===== src/rtl/cdb_arbiter_pkg.sv =====
// Shared types and constants for the common data bus (CDB) arbiter.
// Producer indices fix the round-robin search order.
package cdb_arbiter_pkg;

  localparam int NUM_FU = 6;
  localparam int TAG_W  = 5;
  localparam int DATA_W = 32;
  localparam int SRC_W  = 3;
  localparam int PTR_W  = 3;

  localparam logic [SRC_W-1:0] FU_ALU    = 3'd0;
  localparam logic [SRC_W-1:0] FU_BRANCH = 3'd1;
  localparam logic [SRC_W-1:0] FU_LD_STR = 3'd2;
  localparam logic [SRC_W-1:0] FU_MUL    = 3'd3;
  localparam logic [SRC_W-1:0] FU_DIV    = 3'd4;
  localparam logic [SRC_W-1:0] FU_ACCEL  = 3'd5;

  // One CDB beat. reg_id/data line up with the command buffer entry so
  // the ROB capture port can map one onto the other field by field.
  typedef struct packed {
    logic              valid;
    logic [TAG_W-1:0]  reg_id;
    logic [DATA_W-1:0] data;
    logic [SRC_W-1:0]  src;
  } cdb_bus_t;

  // Round-robin pointer after granting producer g: the one just past it,
  // wrapping from the last producer back to alu.
  function automatic logic [PTR_W-1:0] next_ptr(input logic [SRC_W-1:0] g);
    return (g == FU_ACCEL) ? '0 : PTR_W'(g + 1'b1);
  endfunction

endpackage


===== src/rtl/cdb_arbiter_if.sv =====
// Producer-side handshake and CDB broadcast bundle.
//
// Handshake: a producer raises req_valid[i] with req_tag/req_data for its
// lane and holds all three stable until a clock edge where req_ready[i] is
// also high; that edge is the transfer. req_ready[i] never depends on
// req_valid[i]. The CDB side has no ready: a beat with cdb_valid=1 is
// consumed in the cycle it appears.
interface cdb_arbiter_if;
  import cdb_arbiter_pkg::*;

  logic [NUM_FU-1:0]        req_valid;
  logic [NUM_FU*TAG_W-1:0]  req_tag;
  logic [NUM_FU*DATA_W-1:0] req_data;
  logic [NUM_FU-1:0]        req_ready;
  logic                     cdb_valid;
  logic [TAG_W-1:0]         cdb_tag;
  logic [DATA_W-1:0]        cdb_data;
  logic [SRC_W-1:0]         cdb_src;
  logic                     busy;
  logic [PTR_W-1:0]         dbg_rr_ptr;

  // Producers and the CDB consumer.
  modport master (
    output req_valid, req_tag, req_data,
    input  req_ready, cdb_valid, cdb_tag, cdb_data, cdb_src, busy, dbg_rr_ptr
  );

  // The arbiter itself.
  modport slave (
    input  req_valid, req_tag, req_data,
    output req_ready, cdb_valid, cdb_tag, cdb_data, cdb_src, busy, dbg_rr_ptr
  );

endinterface


===== src/rtl/cdb_arbiter_rr_arbiter.sv =====
// Combinational round-robin arbiter: the first asserted request at or after
// i_ptr (wrapping modulo N) wins. o_grant is one-hot, or zero with no request.
module cdb_arbiter_rr_arbiter #(
  parameter int N     = 6,
  parameter int PTR_W = (N > 1) ? $clog2(N) : 1
) (
  input  logic [N-1:0]     i_req,
  input  logic [PTR_W-1:0] i_ptr,
  output logic [N-1:0]     o_grant
);

  localparam int DW = PTR_W + 1;

  // Search distance of requester i from the pointer, in 0..N-1.
  function automatic logic [DW-1:0] dist_of(input int i, input logic [PTR_W-1:0] p);
    logic [DW-1:0] wi;
    logic [DW-1:0] wp;
    wi = DW'(i);
    wp = {1'b0, p};
    return (wi >= wp) ? (wi - wp) : (wi + DW'(N) - wp);
  endfunction

  // Find the smallest distance among requesters, then grant the one at it.
  always_comb begin
    logic [DW-1:0] w_d;
    logic [DW-1:0] w_best_d;
    logic          w_found;
    w_d      = '0;
    w_best_d = '1;
    w_found  = 1'b0;
    o_grant  = '0;
    for (int i = 0; i < N; i++) begin
      w_d = dist_of(i, i_ptr);
      if (i_req[i] && (!w_found || (w_d < w_best_d))) begin
        w_best_d = w_d;
        w_found  = 1'b1;
      end
    end
    for (int i = 0; i < N; i++) begin
      w_d = dist_of(i, i_ptr);
      o_grant[i] = w_found && i_req[i] && (w_d == w_best_d);
    end
  end

endmodule


===== src/rtl/cdb_arbiter.sv =====
// Common data bus arbiter: one holding slot per functional unit, a
// round-robin pick among occupied slots each cycle, and a registered CDB.
// Arbitration looks at slot state only, so a result always spends at least
// one cycle in its slot before it is broadcast.
module cdb_arbiter
  import cdb_arbiter_pkg::*;
(
  input  logic         clk,
  input  logic         rst,
  input  logic         flush,
  cdb_arbiter_if.slave bus
);

  logic [NUM_FU-1:0] r_slot_valid;
  logic [TAG_W-1:0]  r_slot_tag  [NUM_FU];
  logic [DATA_W-1:0] r_slot_data [NUM_FU];
  logic [PTR_W-1:0]  r_rr_ptr;
  cdb_bus_t          r_cdb;

  logic              w_clear;
  logic [NUM_FU-1:0] w_grant;
  logic [NUM_FU-1:0] w_ready;
  logic [NUM_FU-1:0] w_load;
  logic              w_any_grant;
  logic [SRC_W-1:0]  w_gnt_idx;
  logic [TAG_W-1:0]  w_sel_tag;
  logic [DATA_W-1:0] w_sel_data;

  assign w_clear = rst | flush;

  cdb_arbiter_rr_arbiter #(
    .N     (NUM_FU),
    .PTR_W (PTR_W)
  ) u_rr (
    .i_req   (r_slot_valid),
    .i_ptr   (r_rr_ptr),
    .o_grant (w_grant)
  );

  // A slot accepts when empty or being drained this cycle; nothing is
  // accepted while state is being cleared, so such a request is dropped.
  always_comb begin
    w_ready = '0;
    w_load  = '0;
    for (int i = 0; i < NUM_FU; i++) begin
      w_ready[i] = !w_clear && (!r_slot_valid[i] || w_grant[i]);
      w_load[i]  = bus.req_valid[i] && w_ready[i];
    end
  end

  // Mux the granted slot's contents and encode its index.
  always_comb begin
    w_sel_tag  = '0;
    w_sel_data = '0;
    w_gnt_idx  = '0;
    for (int i = 0; i < NUM_FU; i++) begin
      if (w_grant[i]) begin
        w_sel_tag  = r_slot_tag[i];
        w_sel_data = r_slot_data[i];
        w_gnt_idx  = SRC_W'(i);
      end
    end
  end

  assign w_any_grant = |w_grant;

  // Holding slots: refill wins over drain so a slot can turn over each cycle.
  always_ff @(posedge clk) begin
    if (w_clear) begin
      r_slot_valid <= '0;
      for (int i = 0; i < NUM_FU; i++) begin
        r_slot_tag[i]  <= '0;
        r_slot_data[i] <= '0;
      end
    end else begin
      for (int i = 0; i < NUM_FU; i++) begin
        if (w_load[i]) begin
          r_slot_valid[i] <= 1'b1;
          r_slot_tag[i]   <= bus.req_tag[i*TAG_W +: TAG_W];
          r_slot_data[i]  <= bus.req_data[i*DATA_W +: DATA_W];
        end else if (w_grant[i]) begin
          r_slot_valid[i] <= 1'b0;
        end
      end
    end
  end

  // CDB register and round-robin pointer; payload holds when idle.
  always_ff @(posedge clk) begin
    if (w_clear) begin
      r_cdb    <= '0;
      r_rr_ptr <= '0;
    end else if (w_any_grant) begin
      r_cdb.valid  <= 1'b1;
      r_cdb.reg_id <= w_sel_tag;
      r_cdb.data   <= w_sel_data;
      r_cdb.src    <= w_gnt_idx;
      r_rr_ptr     <= next_ptr(w_gnt_idx);
    end else begin
      r_cdb.valid <= 1'b0;
    end
  end

  assign bus.req_ready  = w_ready;
  assign bus.cdb_valid  = r_cdb.valid;
  assign bus.cdb_tag    = r_cdb.reg_id;
  assign bus.cdb_data   = r_cdb.data;
  assign bus.cdb_src    = r_cdb.src;
  assign bus.busy       = |r_slot_valid;
  assign bus.dbg_rr_ptr = r_rr_ptr;

endmodule

===== src/flat_wrapper.sv =====
// flat-port wrapper written by rule: the top's interface ports become plain ports
module cdb_arbiter_flat import cdb_arbiter_pkg::*;
  (clk, rst, flush, bus_req_valid, bus_req_tag, bus_req_data, bus_req_ready, bus_cdb_valid, bus_cdb_tag, bus_cdb_data, bus_cdb_src, bus_busy, bus_dbg_rr_ptr);
  cdb_arbiter_if bus_i ();
  input  logic clk;
  input  logic rst;
  input  logic flush;
  input wire logic [$bits(bus_i.req_valid)-1:0] bus_req_valid;
  input wire logic [$bits(bus_i.req_tag)-1:0] bus_req_tag;
  input wire logic [$bits(bus_i.req_data)-1:0] bus_req_data;
  output wire logic [$bits(bus_i.req_ready)-1:0] bus_req_ready;
  output wire logic [$bits(bus_i.cdb_valid)-1:0] bus_cdb_valid;
  output wire logic [$bits(bus_i.cdb_tag)-1:0] bus_cdb_tag;
  output wire logic [$bits(bus_i.cdb_data)-1:0] bus_cdb_data;
  output wire logic [$bits(bus_i.cdb_src)-1:0] bus_cdb_src;
  output wire logic [$bits(bus_i.busy)-1:0] bus_busy;
  output wire logic [$bits(bus_i.dbg_rr_ptr)-1:0] bus_dbg_rr_ptr;
  assign bus_i.req_valid = bus_req_valid;
  assign bus_i.req_tag = bus_req_tag;
  assign bus_i.req_data = bus_req_data;
  assign bus_req_ready = bus_i.req_ready;
  assign bus_cdb_valid = bus_i.cdb_valid;
  assign bus_cdb_tag = bus_i.cdb_tag;
  assign bus_cdb_data = bus_i.cdb_data;
  assign bus_cdb_src = bus_i.cdb_src;
  assign bus_busy = bus_i.busy;
  assign bus_dbg_rr_ptr = bus_i.dbg_rr_ptr;
  cdb_arbiter u_core (.clk(clk), .rst(rst), .flush(flush), .bus(bus_i));
endmodule

===== config.mk =====
export PLATFORM = ihp-sg13g2
export DESIGN_NAME = cdb_arbiter_flat
export DESIGN_NICKNAME = d
export VERILOG_FILES = /design/src/rtl/cdb_arbiter_pkg.sv /design/src/rtl/cdb_arbiter_if.sv /design/src/rtl/cdb_arbiter_rr_arbiter.sv /design/src/rtl/cdb_arbiter.sv /design/src/flat_wrapper.sv
export SDC_FILE = /design/constraint.sdc
export NUM_CORES = 1
export LEC_CHECK = 0
export ABC_AREA = 1
export BUFFER_PORTS_ARGS = -buffer_cell sg13g2_buf_4
export CAP_MARGIN = 0
export CORE_MARGIN = 17
export CORE_UTILIZATION = 55
export CTS_BUF_LIST = sg13g2_buf_4
export CTS_CLUSTER_DIAMETER = 100
export CTS_CLUSTER_SIZE = 6
export DETAILED_ROUTE_END_ITERATION = 10
export HOLD_SLACK_MARGIN = 0.08
export PLACE_DENSITY_LB_ADDON = 0.05
export SYNTH_ARGS = -nofsm -noshare
export SYNTH_HDL_FRONTEND = slang
export SYNTH_SLANG_ARGS = --single-unit
export TNS_END_PERCENT = 1

===== constraint.sdc =====
create_clock -name clk -period 5.1 [get_ports clk]
set_input_delay 0.765 -clock clk [delete_from_list [all_inputs] [get_ports clk]]
set_output_delay 0.765 -clock clk [all_outputs]
set_load 0.005 [all_outputs]

# After elaboration in Yosys (flattened, before gate mapping)
# Memories as Yosys holds them, arrays and structs flattened.
# Cells that the tools add are included.
[classes]
bitwise = 13
eq_ne = 7
order_cmp = 11
addsub = 13
mux = 81
reduce_logical = 60
[ops]
columns = ["operator", "count"]
rows = [
  ["32-bit two-way mux", 12],
  ["5-bit two-way mux", 12],
  ["4-bit two-way mux", 12],
  ["1-bit two-way mux", 40],
  ["1-bit logical AND", 29],
  ["4-bit equality test", 6],
  ["4-bit less-than comparator", 5],
  ["3-bit by 3-bit subtractor with 4-bit output (first input constant)", 4],
  ["4-bit by 3-bit subtractor with 4-bit output (first input constant)", 4],
  ["1-bit OR", 13],
  ["1-bit zero test", 12],
  ["2-bit nonzero test", 6],
  ["6-bit OR reduction", 2],
  ["1-bit logical OR", 11],
  ["3-bit two-way mux", 3],
  ["1-bit by 3-bit subtractor with 4-bit output (first input constant)", 2],
  ["2-bit by 3-bit subtractor with 4-bit output (first input constant)", 2],
  ["1-bit by 3-bit greater-or-equal comparator with 1-bit output (first input constant)", 2],
  ["2-bit by 3-bit greater-or-equal comparator with 1-bit output (first input constant)", 2],
  ["3-bit greater-or-equal comparator (first input constant)", 2],
  ["2-bit two-way mux", 2],
  ["3-bit by 1-bit adder with 3-bit output (second input constant)", 1],
  ["3-bit equality test (second input constant)", 1],
]
[word_totals]
ramBits = 222
reg_bits = 50
memories = 2
word_cells = 198
[memory_table]
columns = ["name", "words", "word_bits", "rd", "rd_clocked_by_memory_dff", "wr", "line_no", "rtl"]
rows = [
  ["u_core.r_slot_data", 6, 32, 6, 0, 6, "cdb_arbiter.sv:16", "logic [DATA_W-1:0] r_slot_data [NUM_FU];"],
  ["u_core.r_slot_tag", 6, 5, 6, 0, 6, "cdb_arbiter.sv:15", "logic [TAG_W-1:0] r_slot_tag [NUM_FU];"],
]

# Longest topological paths before layout
# Gate-level depths: netlist of run 1.
[depth]
ltp_word = 32
mapped_depth = 39

# Hierarchy
# A second synthesis of run 1 with hierarchy kept.
[unflattened]
cells_unflattened = 1745
hier_area_um2 = 26071.5
[by_module_without_submodules]
columns = ["module", "area_each_um2", "seq_area_each_um2", "instances", "cells_per_inst"]
rows = [
  ["cdb_arbiter", 24881.3, 13325.0, 1, 1606],
  ["cdb_arbiter_rr_arbiter", 1190.2, 0.0, 1, 139],
]

# Least setup slack after synthesis of run 1
# OpenSTA, ideal clock, no wires.
[synth_timing]
path_kind = "reg-to-output"
startpoint = "register u_core.r_rr_ptr[1], in the netlist u_core.bus.dbg_rr_ptr[1]"
endpoint = "output bus_req_ready[4]"
slack_ps = 1963
n_path_buf = 3
t_required_ps = 4335
arrival_time_ps = 2372
path_stages_with_launch = 33
path_cell_list = "dfrbpq_1 -> inv_2 -> nand2_2 -> nand2_2 -> nand2_1 -> nand2_2 -> nand2_2 -> nand2_2 -> nand2_2 -> nand2_2 -> nand2_2 -> nand2_2 -> nand3_1 -> nand2_2 -> nand2_2 -> nor2b_2 -> nor2b_1 -> nor2_2 -> nand2_1 -> nand2_1 -> nand2_2 -> nand3_1 -> and2_1 -> buf_1 -> nand2b_1 -> nand3_1 -> buf_8 -> nand2_2 -> nand3_1 -> nand2_2 -> nand2_2 -> a21oi_2 -> buf_1"
[synth_between]
elab_chain_len = 27
elab_cells_between_ends = 59
cone_classes = "add/sub (12); order compare (11); eq/ne (1); mux (17); reduce/logical (18)"
[synth_lines]
columns = ["element", "line_no", "rtl"]
rows = [
  ["start, declared", "cdb_arbiter.sv:17", "logic [PTR_W-1:0] r_rr_ptr;"],
  ["start signal, assigned", "cdb_arbiter.sv:98", "r_rr_ptr <= next_ptr(w_gnt_idx);"],
  ["3-bit by 3-bit subtractor with 4-bit output, or another cell as far along", "cdb_arbiter_rr_arbiter.sv:20", "return (wi >= wp) ? (wi - wp) : (wi + DW'(N) - wp);"],
  ["4-bit two-way mux", "cdb_arbiter_rr_arbiter.sv:20", ""],
  ["4-bit two-way mux", "cdb_arbiter_rr_arbiter.sv:34", "if (i_req[i] && (!w_found || (w_d < w_best_d))) begin"],
  ["4-bit less-than comparator", "cdb_arbiter_rr_arbiter.sv:34", ""],
  ["1-bit logical OR", "cdb_arbiter_rr_arbiter.sv:34", ""],
  ["1-bit logical AND", "cdb_arbiter_rr_arbiter.sv:34", ""],
  ["4-bit two-way mux or 1-bit two-way mux (tied branches)", "cdb_arbiter_rr_arbiter.sv:34", ""],
  ["4-bit less-than comparator or 1-bit zero test (tied branches)", "cdb_arbiter_rr_arbiter.sv:34", ""],
  ["(+11 left out)", "-", ""],
  ["4-bit less-than comparator or 1-bit zero test (tied branches)", "cdb_arbiter_rr_arbiter.sv:34", ""],
  ["1-bit logical OR", "cdb_arbiter_rr_arbiter.sv:34", ""],
  ["1-bit logical AND", "cdb_arbiter_rr_arbiter.sv:34", ""],
  ["4-bit two-way mux or 1-bit two-way mux (tied branches)", "cdb_arbiter_rr_arbiter.sv:34", ""],
  ["4-bit equality test or 1-bit logical AND (tied branches)", "cdb_arbiter_rr_arbiter.sv:41", "o_grant[i] = w_found && i_req[i] && (w_d == w_best_d);"],
  ["1-bit logical AND *", "cdb_arbiter_rr_arbiter.sv:41", ""],
  ["1-bit logical OR *", "cdb_arbiter.sv:46", "w_ready[i] = !w_clear && (!r_slot_valid[i] || w_grant[i]);"],
  ["1-bit logical AND *", "cdb_arbiter.sv:46", ""],
  ["end, declared", "flat_wrapper.sv:11", "output wire logic [$bits(bus_i.req_ready)-1:0] bus_req_ready;"],
]
# Mark *: on every way between the ends. The rest lies on a longest branch, timed or not.

# Final worst setup path of run 1
[layout_timing]
startpoint = "register u_core.r_rr_ptr[1], in the netlist u_core.bus.dbg_rr_ptr[1]"
endpoint = "output bus_req_ready[1]"
# The elaborated chain is that of the path after synthesis.

==> results of run 1 <==
[state kept, by name, indices dropped and copies added, names as in the netlist]
| name | cells |
|---|---|
| u_core.bus.cdb_data | 32 |
| u_core.bus.cdb_src | 3 |
| u_core.bus.cdb_tag | 5 |
| u_core.bus.cdb_valid | 1 |
| u_core.bus.dbg_rr_ptr | 3 |
| u_core.r_slot_data | 192 |
| u_core.r_slot_tag | 30 |
| u_core.r_slot_valid | 6 |
[metal layers]
metal	vias to the layer above	share of wire	GRT usage
Metal4	16	0.050	0.00653
Metal5	-	0.0050	0.00210
Metal1	7179	-	-
Metal2	6182	0.50	0.334
Metal3	405	0.45	0.224
[report_power, final]
| group | switching, mW | internal, mW | total [mW] |
|---|---|---|---|
| sequential | 0.0376 | 2.98 | 3.02 |
| clock | 0.500 | 0.412 | 0.913 |
| combinational | 0.388 | 0.234 | 0.622 |
| total | 0.926 | 3.63 | 4.56 |
[worst paths after layout]
kind | cells after the start | end
worst max-delay path | 32 | bus_req_ready[1]
worst min-delay path | 2 | u_core.r_slot_data[0][63]$_SDFFCE_PN0P_
worst max register to register | 37 | u_core.r_slot_data[0][61]$_SDFFCE_PN0P_
worst min register to register | 2 | u_core.r_slot_data[0][63]$_SDFFCE_PN0P_
[critical path: cells and delay by family, from the launching register on]
| kind | cells | cell delay [ns] |
|---|---|---|
| AOI/OAI and AO/OA | 2 | 0.48 |
| DFF | 1 | 0.25 |
| buffers and inverters | 6 | 0.56 |
| and+or+nand+nor | 24 | 2.26 |
[stage by stage]
stage / instances / worst slack, ns / power (mW)
after floorplan: 2092 / 1.96 / 3.41
after global placement: 2416 / 1.16 / 3.65
after detailed placement: 2416 / 0.939 / 3.66
after CTS: 2474 / 0.527 / 4.53
after global routing: 2474 / 0.0834 / 4.70
final: 2474 / 0.402 / 4.56
[cell type report]
cell class              instances  area (um^2)
repair buffers                464         5410
inverters                      96          548
flip-flops and latches        272        13300
tie cells                     272         1970
fillers                      2309        13900
clock inverters                 1         10.9
clock buffers                  57          827
multi-input cells            1312        10700
[layout by cell type (no fill, tap or decap), types with 5 or more instances in the layout]
cell type,netlist,routed
sg13g2_inv_1,90,90
sg13g2_nand2_1,638,638
sg13g2_o21ai_1,41,41
sg13g2_tiehi,1,272
sg13g2_nor2b_1,5,5
sg13g2_dfrbpq_1,272,272
sg13g2_nand2_2,27,27
sg13g2_buf_4,16,338
sg13g2_nand3_1,397,397
sg13g2_a21oi_1,64,64
sg13g2_nand4_1,38,38
sg13g2_buf_1,64,183
sg13g2_inv_4,4,5
sg13g2_nor2_1,89,89
[logic make-up after synthesis]
kind of cell    after synthesis
buf+inv                     236
simple gates               1204
other cells                   1
flops                       272
compound gates              108
==> impl_results.html, run 1 <==
<table>
<tr><th>Metric</th><th>Value</th></tr>
<tr><th colspan="2">Outcome</th></tr>
<tr><td>Run status</td><td>complete, no violations</td></tr>
<tr><th colspan="2">Finish</th></tr>
<tr><td>Non-Filler Cell Area, Final</td><td>0.0328 mm^2</td></tr>
<tr><td>Number of antenna cells inserted</td><td>0</td></tr>
<tr><td>Area grow syn2layout</td><td>26.2%</td></tr>
<tr><td>Core utilization of the finished layout</td><td>0.702</td></tr>
<tr><td>Ratio of cells with drive above 1 in the final layout</td><td>0.152</td></tr>
<tr><td>Count of nets after finishing</td><td>2704</td></tr>
<tr><th colspan="2">Place</th></tr>
<tr><td>HPWL after detailed placement</td><td>57.4 mm</td></tr>
<tr><td>Number of buffers added on ports</td><td>281</td></tr>
<tr><td>Final weighted congestion in routability-driven placement</td><td>0.578</td></tr>
<tr><td>Placed inst area</td><td>0.0320 mm^2</td></tr>
<tr><th colspan="2">Power</th></tr>
<tr><td>Power per unit of standard cell area</td><td>139 mW/mm^2</td></tr>
<tr><td>Leakage power summed over all cells</td><td>1040 nW</td></tr>
<tr><td>Worst-case vdd ir drop</td><td>4880 uV</td></tr>
<tr><th colspan="2">Yosys</th></tr>
<tr><td>Fraction of the mapped netlist area in simple logic gates</td><td>0.374</td></tr>
<tr><td>Most instantiated flip-flop cell in the synthesis netlist</td><td>sg13g2_dfrbpq_1</td></tr>
<tr><td>Number of distinct library cells after synthesis</td><td>28</td></tr>
<tr><td>Largest cells by area after synthesis</td><td>sg13g2_dfrbpq_1, sg13g2_nand2_1, sg13g2_nand3_1</td></tr>
<tr><td>Compound-cell area share of the yosys netlist</td><td>0.0381</td></tr>
<tr><td>Dominant cell by count in the synthesized netlist</td><td>sg13g2_nand2_1</td></tr>
<tr><td>Cell type with the largest total area after synthesis</td><td>sg13g2_dfrbpq_1</td></tr>
<tr><td>Combinational family with the most area after synthesis</td><td>simple AND/OR/NAND/NOR gates</td></tr>
<tr><td>Ys Warns</td><td>3</td></tr>
<tr><td>Gate count of the mapped netlist</td><td>1821</td></tr>
<tr><td>Flip-flop and latch count after synthesis</td><td>272</td></tr>
<tr><td>Netlist area before placement</td><td>0.0260 mm^2</td></tr>
<tr><td>Post-Synthesis Mean Instance Area</td><td>14.3 um^2</td></tr>
<tr><td>Most frequent cells after synthesis</td><td>sg13g2_nand2_1, sg13g2_nand3_1, sg13g2_dfrbpq_1, sg13g2_inv_1, sg13g2_nor2_1</td></tr>
<tr><td>Share of the synthesized netlist area taken by xor and xnor gates</td><td>0</td></tr>
<tr><td>Multiplexer area fraction after synthesis</td><td>0</td></tr>
<tr><td>Top-area cell type share of the netlist area</td><td>0.512</td></tr>
<tr><td>Part of the Yosys area used for sequential elements</td><td>0.512</td></tr>
<tr><th colspan="2">Clocking</th></tr>
<tr><td>CTS Buf Count</td><td>55</td></tr>
<tr><td>Clock-pin slew on the worst setup and hold paths</td><td>0.05 ns</td></tr>
<tr><td>Sinks on Clock Net</td><td>272</td></tr>
<tr><td>Post-CTS repair timing setup buffer count</td><td>0</td></tr>
<tr><td>H-tree Lvls</td><td>3</td></tr>
<tr><td>Longest Clk Path Bufs</td><td>3</td></tr>
<tr><td>Clock insertion delay at the later pin of the skew report</td><td>0.39 ns</td></tr>
<tr><td>Clock root buffer master</td><td>sg13g2_buf_4</td></tr>
<tr><td>Count of instances resized after the clock tree is built</td><td>0</td></tr>
<tr><td>Clock tree from TritonCTS</td><td>built</td></tr>
<tr><td>Cts hold-fix bufs</td><td>0</td></tr>
<tr><th colspan="2">Routing</th></tr>
<tr><td>DRT Metal2 WL</td><td>33.6 mm</td></tr>
<tr><td>Initial DRT Pass Iterations</td><td>5</td></tr>
<tr><td>Average routed wire per standard cell</td><td>27.3 um</td></tr>
<tr><td>Final antenna-violating net count</td><td>0</td></tr>
<tr><td>Overall routed net length</td><td>67.5 mm</td></tr>
<tr><td>Number of vias per cell</td><td>5.57</td></tr>
<tr><td>Length of routed Metal4 wiring</td><td>3.38 mm</td></tr>
<tr><td>Routed wire length on Metal3</td><td>30.2 mm</td></tr>
<tr><td>Total number of vias</td><td>13800</td></tr>
<tr><td>DRC viols</td><td>0</td></tr>
<tr><td>Number of DRC violations after detailed-routing iteration 0</td><td>917</td></tr>
<tr><th colspan="2">Critical path</th></tr>
<tr><td>Critical path startpoint category</td><td>register</td></tr>
<tr><td>CP required</td><td>4.34 ns</td></tr>
<tr><td>Endpoint type of the worst setup path</td><td>output port</td></tr>
<tr><td>Library cell contributing the largest single delay on the critical path</td><td>sg13g2_nand3_1</td></tr>
<tr><td>Worst reg2reg setup slack</td><td>0.75 ns</td></tr>
<tr><td>Path type of the worst setup path</td><td>reg2out</td></tr>
<tr><td>Critical Path Start</td><td>u_core.bus.dbg_rr_ptr[1]$_SDFFE_PP0P_</td></tr>
<tr><td>Worst reg2reg path startpoint</td><td>u_core.bus.dbg_rr_ptr[1]$_SDFFE_PP0P_</td></tr>
<tr><td>Most frequent cell on the critical path</td><td>sg13g2_nand2_2</td></tr>
<tr><td>Crit path largest cell delay</td><td>0.33 ns</td></tr>
<tr><td>Arr. time, crit path</td><td>3.93 ns</td></tr>
<tr><td>Maximum fanout along the worst path</td><td>7</td></tr>
<tr><th colspan="2">Min path</th></tr>
<tr><td>Worst hold path type</td><td>reg2reg</td></tr>
<tr><td>Startpoint of the most critical hold path</td><td>u_core.r_slot_data[0][63]$_SDFFCE_PN0P_</td></tr>
<tr><th colspan="2">Timing</th></tr>
<tr><td>Part of the cycle the worst path needs</td><td>0.921</td></tr>
<tr><td>Hold violation total from the final report</td><td>0</td></tr>
<tr><td>RSZ-0062 raised after global routing</td><td>false</td></tr>
<tr><td>Least-Margin Pin Slew</td><td>0.574 ns</td></tr>
<tr><td>Fmax</td><td>0.213 GHz</td></tr>
<tr><td>Worst clock skew</td><td>0.0179 ns</td></tr>
<tr><td>Setup TNS Final</td><td>0 ns</td></tr>
<tr><td>Final Critical Period</td><td>4.70 ns</td></tr>
<tr><td>Count of final max-slew check failures</td><td>0</td></tr>
<tr><td>Max_slew headroom</td><td>0.771</td></tr>
<tr><td>Pins over their fanout limit</td><td>0</td></tr>
<tr><td># setup viols final</td><td>0</td></tr>
<tr><td>Final hold slack</td><td>0.292 ns</td></tr>
<tr><th colspan="2">Die</th></tr>
<tr><td>Number of placement rows</td><td>57</td></tr>
<tr><td>I/O Pins</td><td>282</td></tr>
<tr><td>Initial Utilization</td><td>0.557</td></tr>
<tr><td>Die area</td><td>0.0632 mm^2</td></tr>
<tr><td>Overall die height</td><td>251 um</td></tr>
<tr><td>Count of inserted tapcells</td><td>0</td></tr>
<tr><td>Die span in x</td><td>251 um</td></tr>
<tr><td>Core Region</td><td>0.0467 mm^2</td></tr>
<tr><th colspan="2">GRT</th></tr>
<tr><td>Global routing usage summed across all routing layers</td><td>0.139</td></tr>
<tr><td>Via count of the first global-routing pass</td><td>14000</td></tr>
<tr><td>First-pass GRT wire length</td><td>99.8 mm</td></tr>
<tr><td>Maximum number of pins on one net before global-route repair</td><td>9</td></tr>
<tr><td>Overflow left after global routing</td><td>0</td></tr>
<tr><td>Initial antenna violation count</td><td>0</td></tr>
<tr><th colspan="2">Run</th></tr>
<tr><td>Max capacitance violation total</td><td>0</td></tr>
</table>
No activity file was read; power rests on OpenSTA's default activity.
==> run 2, diff against run 1 <==
Settings changed: CORE_UTILIZATION 55 to 52.
Clock period 5.1 ns to 3.9 ns, I/O delays scaled along.
==> impl_results.html, run 2 (synthesis results as in run 1) <==
<table>
<tr><th>Metric</th><th>Value</th></tr>
<tr><th colspan="2">Finish</th></tr>
<tr><td>Top register by number of flip-flops</td><td>u_core.r_slot_data</td></tr>
<tr><td>Area grow syn2layout</td><td>29.4%</td></tr>
<tr><td>Number of antenna cells inserted</td><td>0 (unchanged)</td></tr>
<tr><td>Non-Filler Cell Area, Final</td><td>0.0337 mm^2 (+2.6%)</td></tr>
<tr><td>Ratio of cells with drive above 1 in the final layout</td><td>0.168 (+0.0153)</td></tr>
<tr><td>Core utilization of the finished layout</td><td>0.688 (-0.0141)</td></tr>
<tr><td>Final standard cell count with taps included and fillers excluded</td><td>2553 (+3.2%)</td></tr>
<tr><td>Count of nets after finishing</td><td>2783 (+2.9%)</td></tr>
<tr><td>Number of flip-flops in the largest register</td><td>192 (unchanged)</td></tr>
<tr><td>Commonest cells after routing, fill and taps aside</td><td>sg13g2_nand2_1, sg13g2_nand3_1, sg13g2_buf_4</td></tr>
<tr><td>Most common cell after layout, fill and taps aside</td><td>sg13g2_nand2_1</td></tr>
<tr><th colspan="2">Timing</th></tr>
<tr><td>Least-Margin Pin Slew</td><td>0.800 ns (+0.226 ns)</td></tr>
<tr><td>Worst clock skew</td><td>0.0272 ns (+0.00927 ns)</td></tr>
<tr><td>Part of the cycle the worst path needs</td><td>0.996</td></tr>
<tr><td>Max_slew headroom</td><td>0.681 (-0.0903)</td></tr>
<tr><td>Final Critical Period</td><td>3.88 ns</td></tr>
<tr><td>Hold violation total from the final report</td><td>0 (unchanged)</td></tr>
<tr><td>Setup TNS Final</td><td>0 ns (unchanged)</td></tr>
<tr><td>Final hold slack</td><td>0.290 ns (-0.00128 ns)</td></tr>
<tr><td>RSZ-0062 raised after global routing</td><td>true</td></tr>
<tr><td># setup viols final</td><td>0 (unchanged)</td></tr>
<tr><td>Count of final max-slew check failures</td><td>0 (unchanged)</td></tr>
<tr><td>Fmax</td><td>0.257 GHz</td></tr>
<tr><td>Pins over their fanout limit</td><td>0 (unchanged)</td></tr>
<tr><th colspan="2">Min path</th></tr>
<tr><td>Worst hold path type</td><td>reg2reg</td></tr>
<tr><th colspan="2">Die</th></tr>
<tr><td>I/O Pins</td><td>282 (unchanged)</td></tr>
<tr><td>Overall die height</td><td>258 um (+2.5%)</td></tr>
<tr><td>Die area</td><td>0.0664 mm^2 (+5.0%)</td></tr>
<tr><td>Number of placement rows</td><td>58 (+1.8%)</td></tr>
<tr><td>Initial Utilization</td><td>0.532 (-0.0249)</td></tr>
<tr><td>Count of inserted tapcells</td><td>0 (unchanged)</td></tr>
<tr><td>Die span in x</td><td>258 um (+2.5%)</td></tr>
<tr><td>Core Region</td><td>0.0489 mm^2 (+4.7%)</td></tr>
<tr><th colspan="2">Clocking</th></tr>
<tr><td>Cts hold-fix bufs</td><td>0 (unchanged)</td></tr>
<tr><td>Clock-pin slew on the worst setup and hold paths</td><td>0.05 ns (about the same)</td></tr>
<tr><td>Clock tree from TritonCTS</td><td>built</td></tr>
<tr><td>Clock insertion delay at the later pin of the skew report</td><td>0.41 ns (+0.02 ns)</td></tr>
<tr><td>Sinks on Clock Net</td><td>272 (unchanged)</td></tr>
<tr><td>Longest Clk Path Bufs</td><td>3 (unchanged)</td></tr>
<tr><td>Clock root buffer master</td><td>sg13g2_buf_4</td></tr>
<tr><td>CTS Buf Count</td><td>55 (unchanged)</td></tr>
<tr><td>H-tree Lvls</td><td>3 (unchanged)</td></tr>
<tr><th colspan="2">Routing</th></tr>
<tr><td>Final antenna-violating net count</td><td>0 (unchanged)</td></tr>
<tr><td>Number of vias per cell</td><td>5.55 (-0.30%)</td></tr>
<tr><td>Initial DRT Pass Iterations</td><td>5 (unchanged)</td></tr>
<tr><td>DRC viols</td><td>0 (unchanged)</td></tr>
<tr><td>Total number of vias</td><td>14200 (+2.9%)</td></tr>
<tr><td>Number of DRC violations after detailed-routing iteration 0</td><td>945 (+3.1%)</td></tr>
<tr><td>Overall routed net length</td><td>69.9 mm (+3.6%)</td></tr>
<tr><td>Average routed wire per standard cell</td><td>27.4 um (+0.42%)</td></tr>
<tr><th colspan="2">Power</th></tr>
<tr><td>Comb power frac</td><td>0.146 (+0.010)</td></tr>
<tr><td>Sequential group share of total power</td><td>0.653 (-0.010)</td></tr>
<tr><td>Cell internal pwr</td><td>4.78 mW (+32%)</td></tr>
<tr><td>Power per unit of standard cell area</td><td>180 mW/mm^2 (+29%)</td></tr>
<tr><td>Worst-case vdd ir drop</td><td>14200 uV (+190%)</td></tr>
<tr><td>Sw power</td><td>1.27 mW (+37%)</td></tr>
<tr><td>Leakage power summed over all cells</td><td>1120 nW (+7.4%)</td></tr>
<tr><td>Clock Power Share</td><td>0.201 (about the same)</td></tr>
<tr><td>Switching fraction of total power</td><td>0.209 (+0.00606)</td></tr>
<tr><th colspan="2">GRT</th></tr>
<tr><td>First-pass GRT wire length</td><td>101 mm (+0.92%)</td></tr>
<tr><td>Via count of the first global-routing pass</td><td>13900 (-0.96%)</td></tr>
<tr><td>Global routing usage summed across all routing layers</td><td>0.134 (-0.00501)</td></tr>
<tr><td>Overflow left after global routing</td><td>0 (unchanged)</td></tr>
<tr><td>Maximum number of pins on one net before global-route repair</td><td>9 (unchanged)</td></tr>
<tr><td>Initial antenna violation count</td><td>0 (unchanged)</td></tr>
<tr><th colspan="2">Critical path</th></tr>
<tr><td>CP required</td><td>3.31 ns (-1.03 ns)</td></tr>
<tr><td>Crit path largest cell delay</td><td>0.21 ns (-0.12 ns)</td></tr>
<tr><td>Library cell contributing the largest single delay on the critical path</td><td>sg13g2_dfrbpq_2</td></tr>
<tr><td>Worst path top cell family by delay</td><td>simple AND/OR/NAND/NOR gates</td></tr>
<tr><td>Critical path startpoint category</td><td>register</td></tr>
<tr><td>Path type of the worst setup path</td><td>reg2out</td></tr>
<tr><td>Most frequent cell on the critical path</td><td>sg13g2_nand2_2</td></tr>
<tr><td>CP bufs+invs</td><td>4 (-2)</td></tr>
<tr><td>Endpoint type of the worst setup path</td><td>output port</td></tr>
<tr><td>Arr. time, crit path</td><td>3.30 ns (-0.63 ns)</td></tr>
<tr><td>Maximum fanout along the worst path</td><td>6 (-1)</td></tr>
<tr><th colspan="2">Run</th></tr>
<tr><td>Max capacitance violation total</td><td>0 (unchanged)</td></tr>
<tr><th colspan="2">Place</th></tr>
<tr><td>HPWL after detailed placement</td><td>58.2 mm (+1.3%)</td></tr>
<tr><td>Final weighted congestion in routability-driven placement</td><td>0.593 (+2.6%)</td></tr>
<tr><td>Number of placed instances, taps included</td><td>2430 (+0.58%)</td></tr>
<tr><td>Placed inst area</td><td>0.0321 mm^2 (+0.45%)</td></tr>
<tr><td>Number of buffers added on ports</td><td>281 (unchanged)</td></tr>
<tr><th colspan="2">Outcome</th></tr>
<tr><td>Run status</td><td>complete, no violations</td></tr>
</table>
[run 2: per-stage QoR]
| step | total power, mW | worst slack [ns] |
|---|---|---|
| 6_report | 6.05 | 0.0163 |
| 5_1_grt | 6.24 | -0.179 |
| 4_1_cts | 5.97 | -0.0489 |
| 3_5_place_dp | 4.80 | -0.0389 |
| 3_3_place_gp | 4.78 | 0.197 |
| 2_1_floorplan | 4.47 | 0.943 |
[run 2: tightest hold or removal path, delay by kind of cell, from the launching register on]
family,cells,cell delay [ns]
and+or+nand+nor,2,0.08
DFF,1,0.18
[run 2: area by class of cell]
class	instances	area, um^2
Timing Repair Buffer	543	6100
Tie cell	272	1970
Clock inverter	1	10.9
Inverter	96	553
Sequential cell	272	13300
Clock buffer	57	827
Fill cell	2514	15300
Multi-Input combinational cell	1312	10900
[run 2: timing repair]
action                     4_1_cts  5_1_grt
setup endpoints to repair       17      122
setup buffers                    4       61
gates resized for setup          9       36
pin swaps                        0       24
[run 2: final timing paths]
kind,startpoint,end,slack [ns],depth (start not counted)
hold / removal,u_core.r_slot_data[0][101]$_SDFFCE_PN0P_,u_core.r_slot_data[0][101]$_SDFFCE_PN0P_,0.29,2
hold reg to reg,u_core.r_slot_data[0][101]$_SDFFCE_PN0P_,u_core.r_slot_data[0][101]$_SDFFCE_PN0P_,0.29,2
setup reg to reg,u_core.bus.dbg_rr_ptr[1]$_SDFFE_PP0P_,u_core.bus.cdb_data[1]$_SDFFE_PP0P_,0.16,38
setup / recovery,u_core.bus.dbg_rr_ptr[1]$_SDFFE_PP0P_,bus_req_ready[3],0.02,30
[run 2: power by group through the flow]
stage          clock (mW)  sequential, mW  combinational, mW
2_1_floorplan           0            3.98              0.486
3_3_place_gp            0            4.00              0.783
3_5_place_dp            0            4.00              0.800
4_1_cts              1.21            3.95              0.808
5_1_grt              1.31            3.96              0.964
6_report             1.21            3.95              0.882
[run 2: metal layers]
layer	routed length, um	GRT usage
Metal2	35200	0.322
Metal5	32	0
Metal4	3250	0.00467
Metal3	31400	0.219
==> run 3, diff against run 2 <==
Settings changed: CORE_UTILIZATION 52 to 42, SYNTH_HIERARCHICAL set to 1.
==> impl_results.html, run 3 <==
<table>
<tr><th>Metric</th><th>Value</th></tr>
<tr><th colspan="2">Outcome</th></tr>
<tr><td>Run status</td><td>complete, no violations</td></tr>
<tr><th colspan="2">Timing</th></tr>
<tr><td>Pins over their fanout limit</td><td>0 (unchanged)</td></tr>
<tr><td>Worst clock skew</td><td>0.0211 ns (-0.00606 ns)</td></tr>
<tr><td># setup viols final</td><td>0 (unchanged)</td></tr>
<tr><td>Fmax</td><td>0.267 GHz (+3.8%)</td></tr>
<tr><td>Final hold slack</td><td>0.292 ns (+0.00159 ns)</td></tr>
<tr><td>Count of final max-slew check failures</td><td>0 (unchanged)</td></tr>
<tr><td>Part of the cycle the worst path needs</td><td>0.959 (-0.0367)</td></tr>
<tr><td>Least-Margin Pin Slew</td><td>0.565 ns (-0.236 ns)</td></tr>
<tr><td>Final Critical Period</td><td>3.74 ns (-0.143 ns)</td></tr>
<tr><td>RSZ-0062 raised after global routing</td><td>true</td></tr>
<tr><td>Hold violation total from the final report</td><td>0 (unchanged)</td></tr>
<tr><td>Max_slew headroom</td><td>0.775 (+0.0940)</td></tr>
<tr><th colspan="2">Min path</th></tr>
<tr><td>Worst hold path type</td><td>reg2reg</td></tr>
<tr><td>Startpoint of the most critical hold path</td><td>u_core/r_slot_data[4][12]$_SDFFCE_PN0P_</td></tr>
<tr><td>Min-Delay Path Depth</td><td>2 (unchanged)</td></tr>
<tr><td>Worst Hold Path EP</td><td>u_core/r_slot_data[4][12]$_SDFFCE_PN0P_</td></tr>
<tr><th colspan="2">Yosys</th></tr>
<tr><td>Most instantiated flip-flop cell in the synthesis netlist</td><td>sg13g2_dfrbpq_1</td></tr>
<tr><td>Ys Warns</td><td>5 (+2)</td></tr>
<tr><td>Dominant cell by count in the synthesized netlist</td><td>sg13g2_nand2_1</td></tr>
<tr><td>Post-Synthesis Mean Instance Area</td><td>14.9 um^2 (+4.6%)</td></tr>
<tr><td>Largest cells by area after synthesis</td><td>sg13g2_dfrbpq_1, sg13g2_nand2_1, sg13g2_o21ai_1</td></tr>
<tr><td>Part of the Yosys area used for sequential elements</td><td>0.511 (-0.00111)</td></tr>
<tr><td>Gate count of the mapped netlist</td><td>1745 (-4.2%)</td></tr>
<tr><td>Cell type with the largest total area after synthesis</td><td>sg13g2_dfrbpq_1</td></tr>
<tr><td>Top-area cell type share of the netlist area</td><td>0.511 (-0.00111)</td></tr>
<tr><td>Most frequent cells after synthesis</td><td>sg13g2_nand2_1, sg13g2_dfrbpq_1, sg13g2_o21ai_1, sg13g2_inv_1, sg13g2_nand2_2</td></tr>
<tr><td>Netlist area before placement</td><td>0.0261 mm^2 (+0.22%)</td></tr>
<tr><td>Flip-flop and latch count after synthesis</td><td>272 (unchanged)</td></tr>
<tr><td>Number of distinct library cells after synthesis</td><td>31 (+11%)</td></tr>
<tr><th colspan="2">Finish</th></tr>
<tr><td>Combined flip-flop and latch cell area</td><td>0.0133 mm^2 (unchanged)</td></tr>
<tr><td>Number of flip-flops in the largest register</td><td>192 (unchanged)</td></tr>
<tr><td>Count of fill cells added during filler insertion</td><td>3637 (+45%)</td></tr>
<tr><td>Number of antenna cells inserted</td><td>0 (unchanged)</td></tr>
<tr><td>Commonest cells after routing, fill and taps aside</td><td>sg13g2_nand2_1, sg13g2_buf_4, sg13g2_tiehi</td></tr>
<tr><td>Area used by multi-input combinational logic</td><td>0.00963 mm^2 (-11%)</td></tr>
<tr><td>Most common cell after layout, fill and taps aside</td><td>sg13g2_nand2_1</td></tr>
<tr><td>Area grow syn2layout</td><td>24.7%</td></tr>
<tr><td>Count of nets after finishing</td><td>2641 (-5.1%)</td></tr>
<tr><td>Top register by number of flip-flops</td><td>u_core/r_slot_data</td></tr>
<tr><td>Ratio of cells with drive above 1 in the final layout</td><td>0.211 (+0.0431)</td></tr>
<tr><th colspan="2">Routing</th></tr>
<tr><td>Total number of vias</td><td>12400 (-13%)</td></tr>
<tr><td>Number of DRC violations after detailed-routing iteration 0</td><td>609 (-36%)</td></tr>
<tr><td>Overall routed net length</td><td>63.2 mm (-9.7%)</td></tr>
<tr><td>Final antenna-violating net count</td><td>0 (unchanged)</td></tr>
<tr><td>Number of vias per cell</td><td>5.12 (-7.7%)</td></tr>
<tr><td>Initial DRT Pass Iterations</td><td>5 (unchanged)</td></tr>
<tr><td>DRC viols</td><td>0 (unchanged)</td></tr>
<tr><td>Average routed wire per standard cell</td><td>26.2 um (-4.4%)</td></tr>
<tr><th colspan="2">Run</th></tr>
<tr><td>Max capacitance violation total</td><td>0 (unchanged)</td></tr>
<tr><th colspan="2">Critical path</th></tr>
<tr><td>Most frequent cell on the critical path</td><td>sg13g2_nand2_2</td></tr>
<tr><td>Library cell contributing the largest single delay on the critical path</td><td>sg13g2_dfrbpq_2</td></tr>
<tr><td>Endpoint type of the worst setup path</td><td>output port</td></tr>
<tr><td>Reg-to-reg critical path endpoint</td><td>u_core/bus.cdb_data[20]$_SDFFE_PP0P_</td></tr>
<tr><td>Maximum fanout along the worst path</td><td>7 (+1)</td></tr>
<tr><td>Worst r2r path cells</td><td>35 (-7.9%)</td></tr>
<tr><td>Path type of the worst setup path</td><td>reg2out</td></tr>
<tr><td>CP required</td><td>3.31 ns (about the same)</td></tr>
<tr><td>Worst reg2reg setup slack</td><td>0.28 ns (+0.12 ns)</td></tr>
<tr><td>Arr. time, crit path</td><td>3.16 ns (-0.14 ns)</td></tr>
<tr><td>Crit path largest cell delay</td><td>0.24 ns (+0.03 ns)</td></tr>
<tr><td>Worst reg2reg path startpoint</td><td>u_core/bus.dbg_rr_ptr[2]$_SDFFE_PP0P_</td></tr>
<tr><td>Critical path startpoint category</td><td>register</td></tr>
<tr><th colspan="2">Clocking</th></tr>
<tr><td>Clock-pin slew on the worst setup and hold paths</td><td>0.05 ns (about the same)</td></tr>
<tr><td>Cts hold-fix bufs</td><td>0 (unchanged)</td></tr>
<tr><td>Clock root buffer master</td><td>sg13g2_buf_4</td></tr>
<tr><td>Clock insertion delay at the later pin of the skew report</td><td>0.40 ns (about the same)</td></tr>
<tr><td>Longest Clk Path Bufs</td><td>3 (unchanged)</td></tr>
<tr><td>Clock tree from TritonCTS</td><td>built</td></tr>
<tr><td>Sinks on Clock Net</td><td>272 (unchanged)</td></tr>
<tr><td>H-tree Lvls</td><td>3 (unchanged)</td></tr>
<tr><td>CTS Buf Count</td><td>55 (unchanged)</td></tr>
<tr><th colspan="2">Die</th></tr>
<tr><td>Die area</td><td>0.0802 mm^2 (+21%)</td></tr>
<tr><td>Core Region</td><td>0.0611 mm^2 (+25%)</td></tr>
<tr><td>I/O Pins</td><td>282 (unchanged)</td></tr>
<tr><td>Initial Utilization</td><td>0.427 (-0.105)</td></tr>
<tr><td>Count of inserted tapcells</td><td>0 (unchanged)</td></tr>
<tr><td>Overall die height</td><td>283 um (+9.9%)</td></tr>
<tr><td>Die span in x</td><td>283 um (+9.9%)</td></tr>
<tr><td>Number of placement rows</td><td>65 (+12%)</td></tr>
<tr><th colspan="2">GRT</th></tr>
<tr><td>First-pass GRT wire length</td><td>94.1 mm (-6.5%)</td></tr>
<tr><td>Initial antenna violation count</td><td>0 (unchanged)</td></tr>
<tr><td>Global routing usage summed across all routing layers</td><td>0.102 (-0.0320)</td></tr>
<tr><td>Via count of the first global-routing pass</td><td>13100 (-5.9%)</td></tr>
<tr><td>Overflow left after global routing</td><td>0 (unchanged)</td></tr>
<tr><td>Maximum number of pins on one net before global-route repair</td><td>9 (unchanged)</td></tr>
<tr><th colspan="2">Power</th></tr>
<tr><td>Leakage power summed over all cells</td><td>1930 nW (+72%)</td></tr>
<tr><td>Worst-case vdd ir drop</td><td>16900 uV (+20%)</td></tr>
<tr><td>Power per unit of standard cell area</td><td>200 mW/mm^2 (+12%)</td></tr>
<tr><td>Sum of internal, switching and leakage power</td><td>6.52 mW (+7.7%)</td></tr>
<tr><th colspan="2">Place</th></tr>
<tr><td>Number of buffers added on ports</td><td>281 (unchanged)</td></tr>
<tr><td>HPWL after detailed placement</td><td>52.5 mm (-9.7%)</td></tr>
<tr><td>Final weighted congestion in routability-driven placement</td><td>0.535 (-9.8%)</td></tr>
</table>
## run 3: worst max-delay path by stage
stage / startpoint / to / slack (ns) / cells after the start
floorplan: u_core/bus.dbg_rr_ptr[0]$_SDFFE_PP0P_ / bus_req_ready[1] / 1.03 / 30
global placement: u_core/bus.dbg_rr_ptr[1]$_SDFFE_PP0P_ / u_core/r_slot_data[1][1]$_SDFFCE_PN0P_ / 0.22 / 32
detailed placement: u_core/bus.dbg_rr_ptr[1]$_SDFFE_PP0P_ / u_core/bus.cdb_tag[4]$_SDFFE_PP0P_ / 0.10 / 37
CTS: u_core/bus.dbg_rr_ptr[1]$_SDFFE_PP0P_ / bus_req_ready[2] / 0.03 / 32
global route: u_core/bus.dbg_rr_ptr[2]$_SDFFE_PP0P_ / bus_req_ready[2] / -0.21 / 32
finish: u_core/bus.dbg_rr_ptr[2]$_SDFFE_PP0P_ / bus_req_ready[2] / 0.16 / 30
## run 3: final cells by class
cell class                 instances  share of cell area
sequential                       272               0.410
clock buffer                      57              0.0255
inverter                         269              0.0463
clock inverter                     1            0.000335
timing repair buffer             430               0.161
multi-input combinational       1110               0.296
tie                              272              0.0607
## run 3: repair_timing
action | CTS | global route
pin swaps | 0 | 4
endpoints found under the setup margin | 3 | 135
hold endpoints to repair | 0 | 0
resized for setup | 4 | 14
setup buffers | 0 | 8
## run 3: logic make-up (layout without fill, tap and decap cells)
logic type	count (synthesis)	in the layout	synth area share
compound gates	358	358	0.127
xor+xnor	2	2	0.00111
buf+inv	362	757	0.121
flops	272	272	0.511
other cells	1	272	0.000278
simple gates	750	750	0.239
## run 3: where the power goes
| part | internal, mW | switching (mW) | total, mW |
|---|---|---|---|
| sequential | 4.00 | 0.0952 | 4.10 |
| clock | 0.539 | 0.675 | 1.22 |
| combinational | 0.511 | 0.694 | 1.21 |
## run 3: stage by stage
stage | utilization | instance area, um^2 | setup slack (ns) | instances | setup TNS, ns
finish | 0.532 | 32500 | 0.160 | 2411 | 0
CTS | 0.530 | 32400 | 0.0258 | 2403 | 0
floorplan | - | 28000 | 1.03 | 2016 | 0
detailed placement | 0.516 | 31500 | 0.102 | 2345 | 0
global placement | 0.516 | 31500 | 0.220 | 2345 | 0
global route | 0.532 | 32500 | -0.208 | 2411 | -2.05
## run 3: critical path: cells and delay by family (launching register included)
family	cells	cell delay, ns
and+or+nand+nor	28	2.28
buffers and inverters	2	0.23
DFF	1	0.24
## run 3: metal layers
layer / wire, um / vias to the layer above / share of wire / track usage
Metal1: - / 6690 / - / -
Metal5: 32 / - / 0.00051 / 0
Metal3: 27500 / 191 / 0.43 / 0.160
Metal4: 1440 / 2 / 0.023 / 0.00112
Metal2: 34200 / 5471 / 0.54 / 0.256
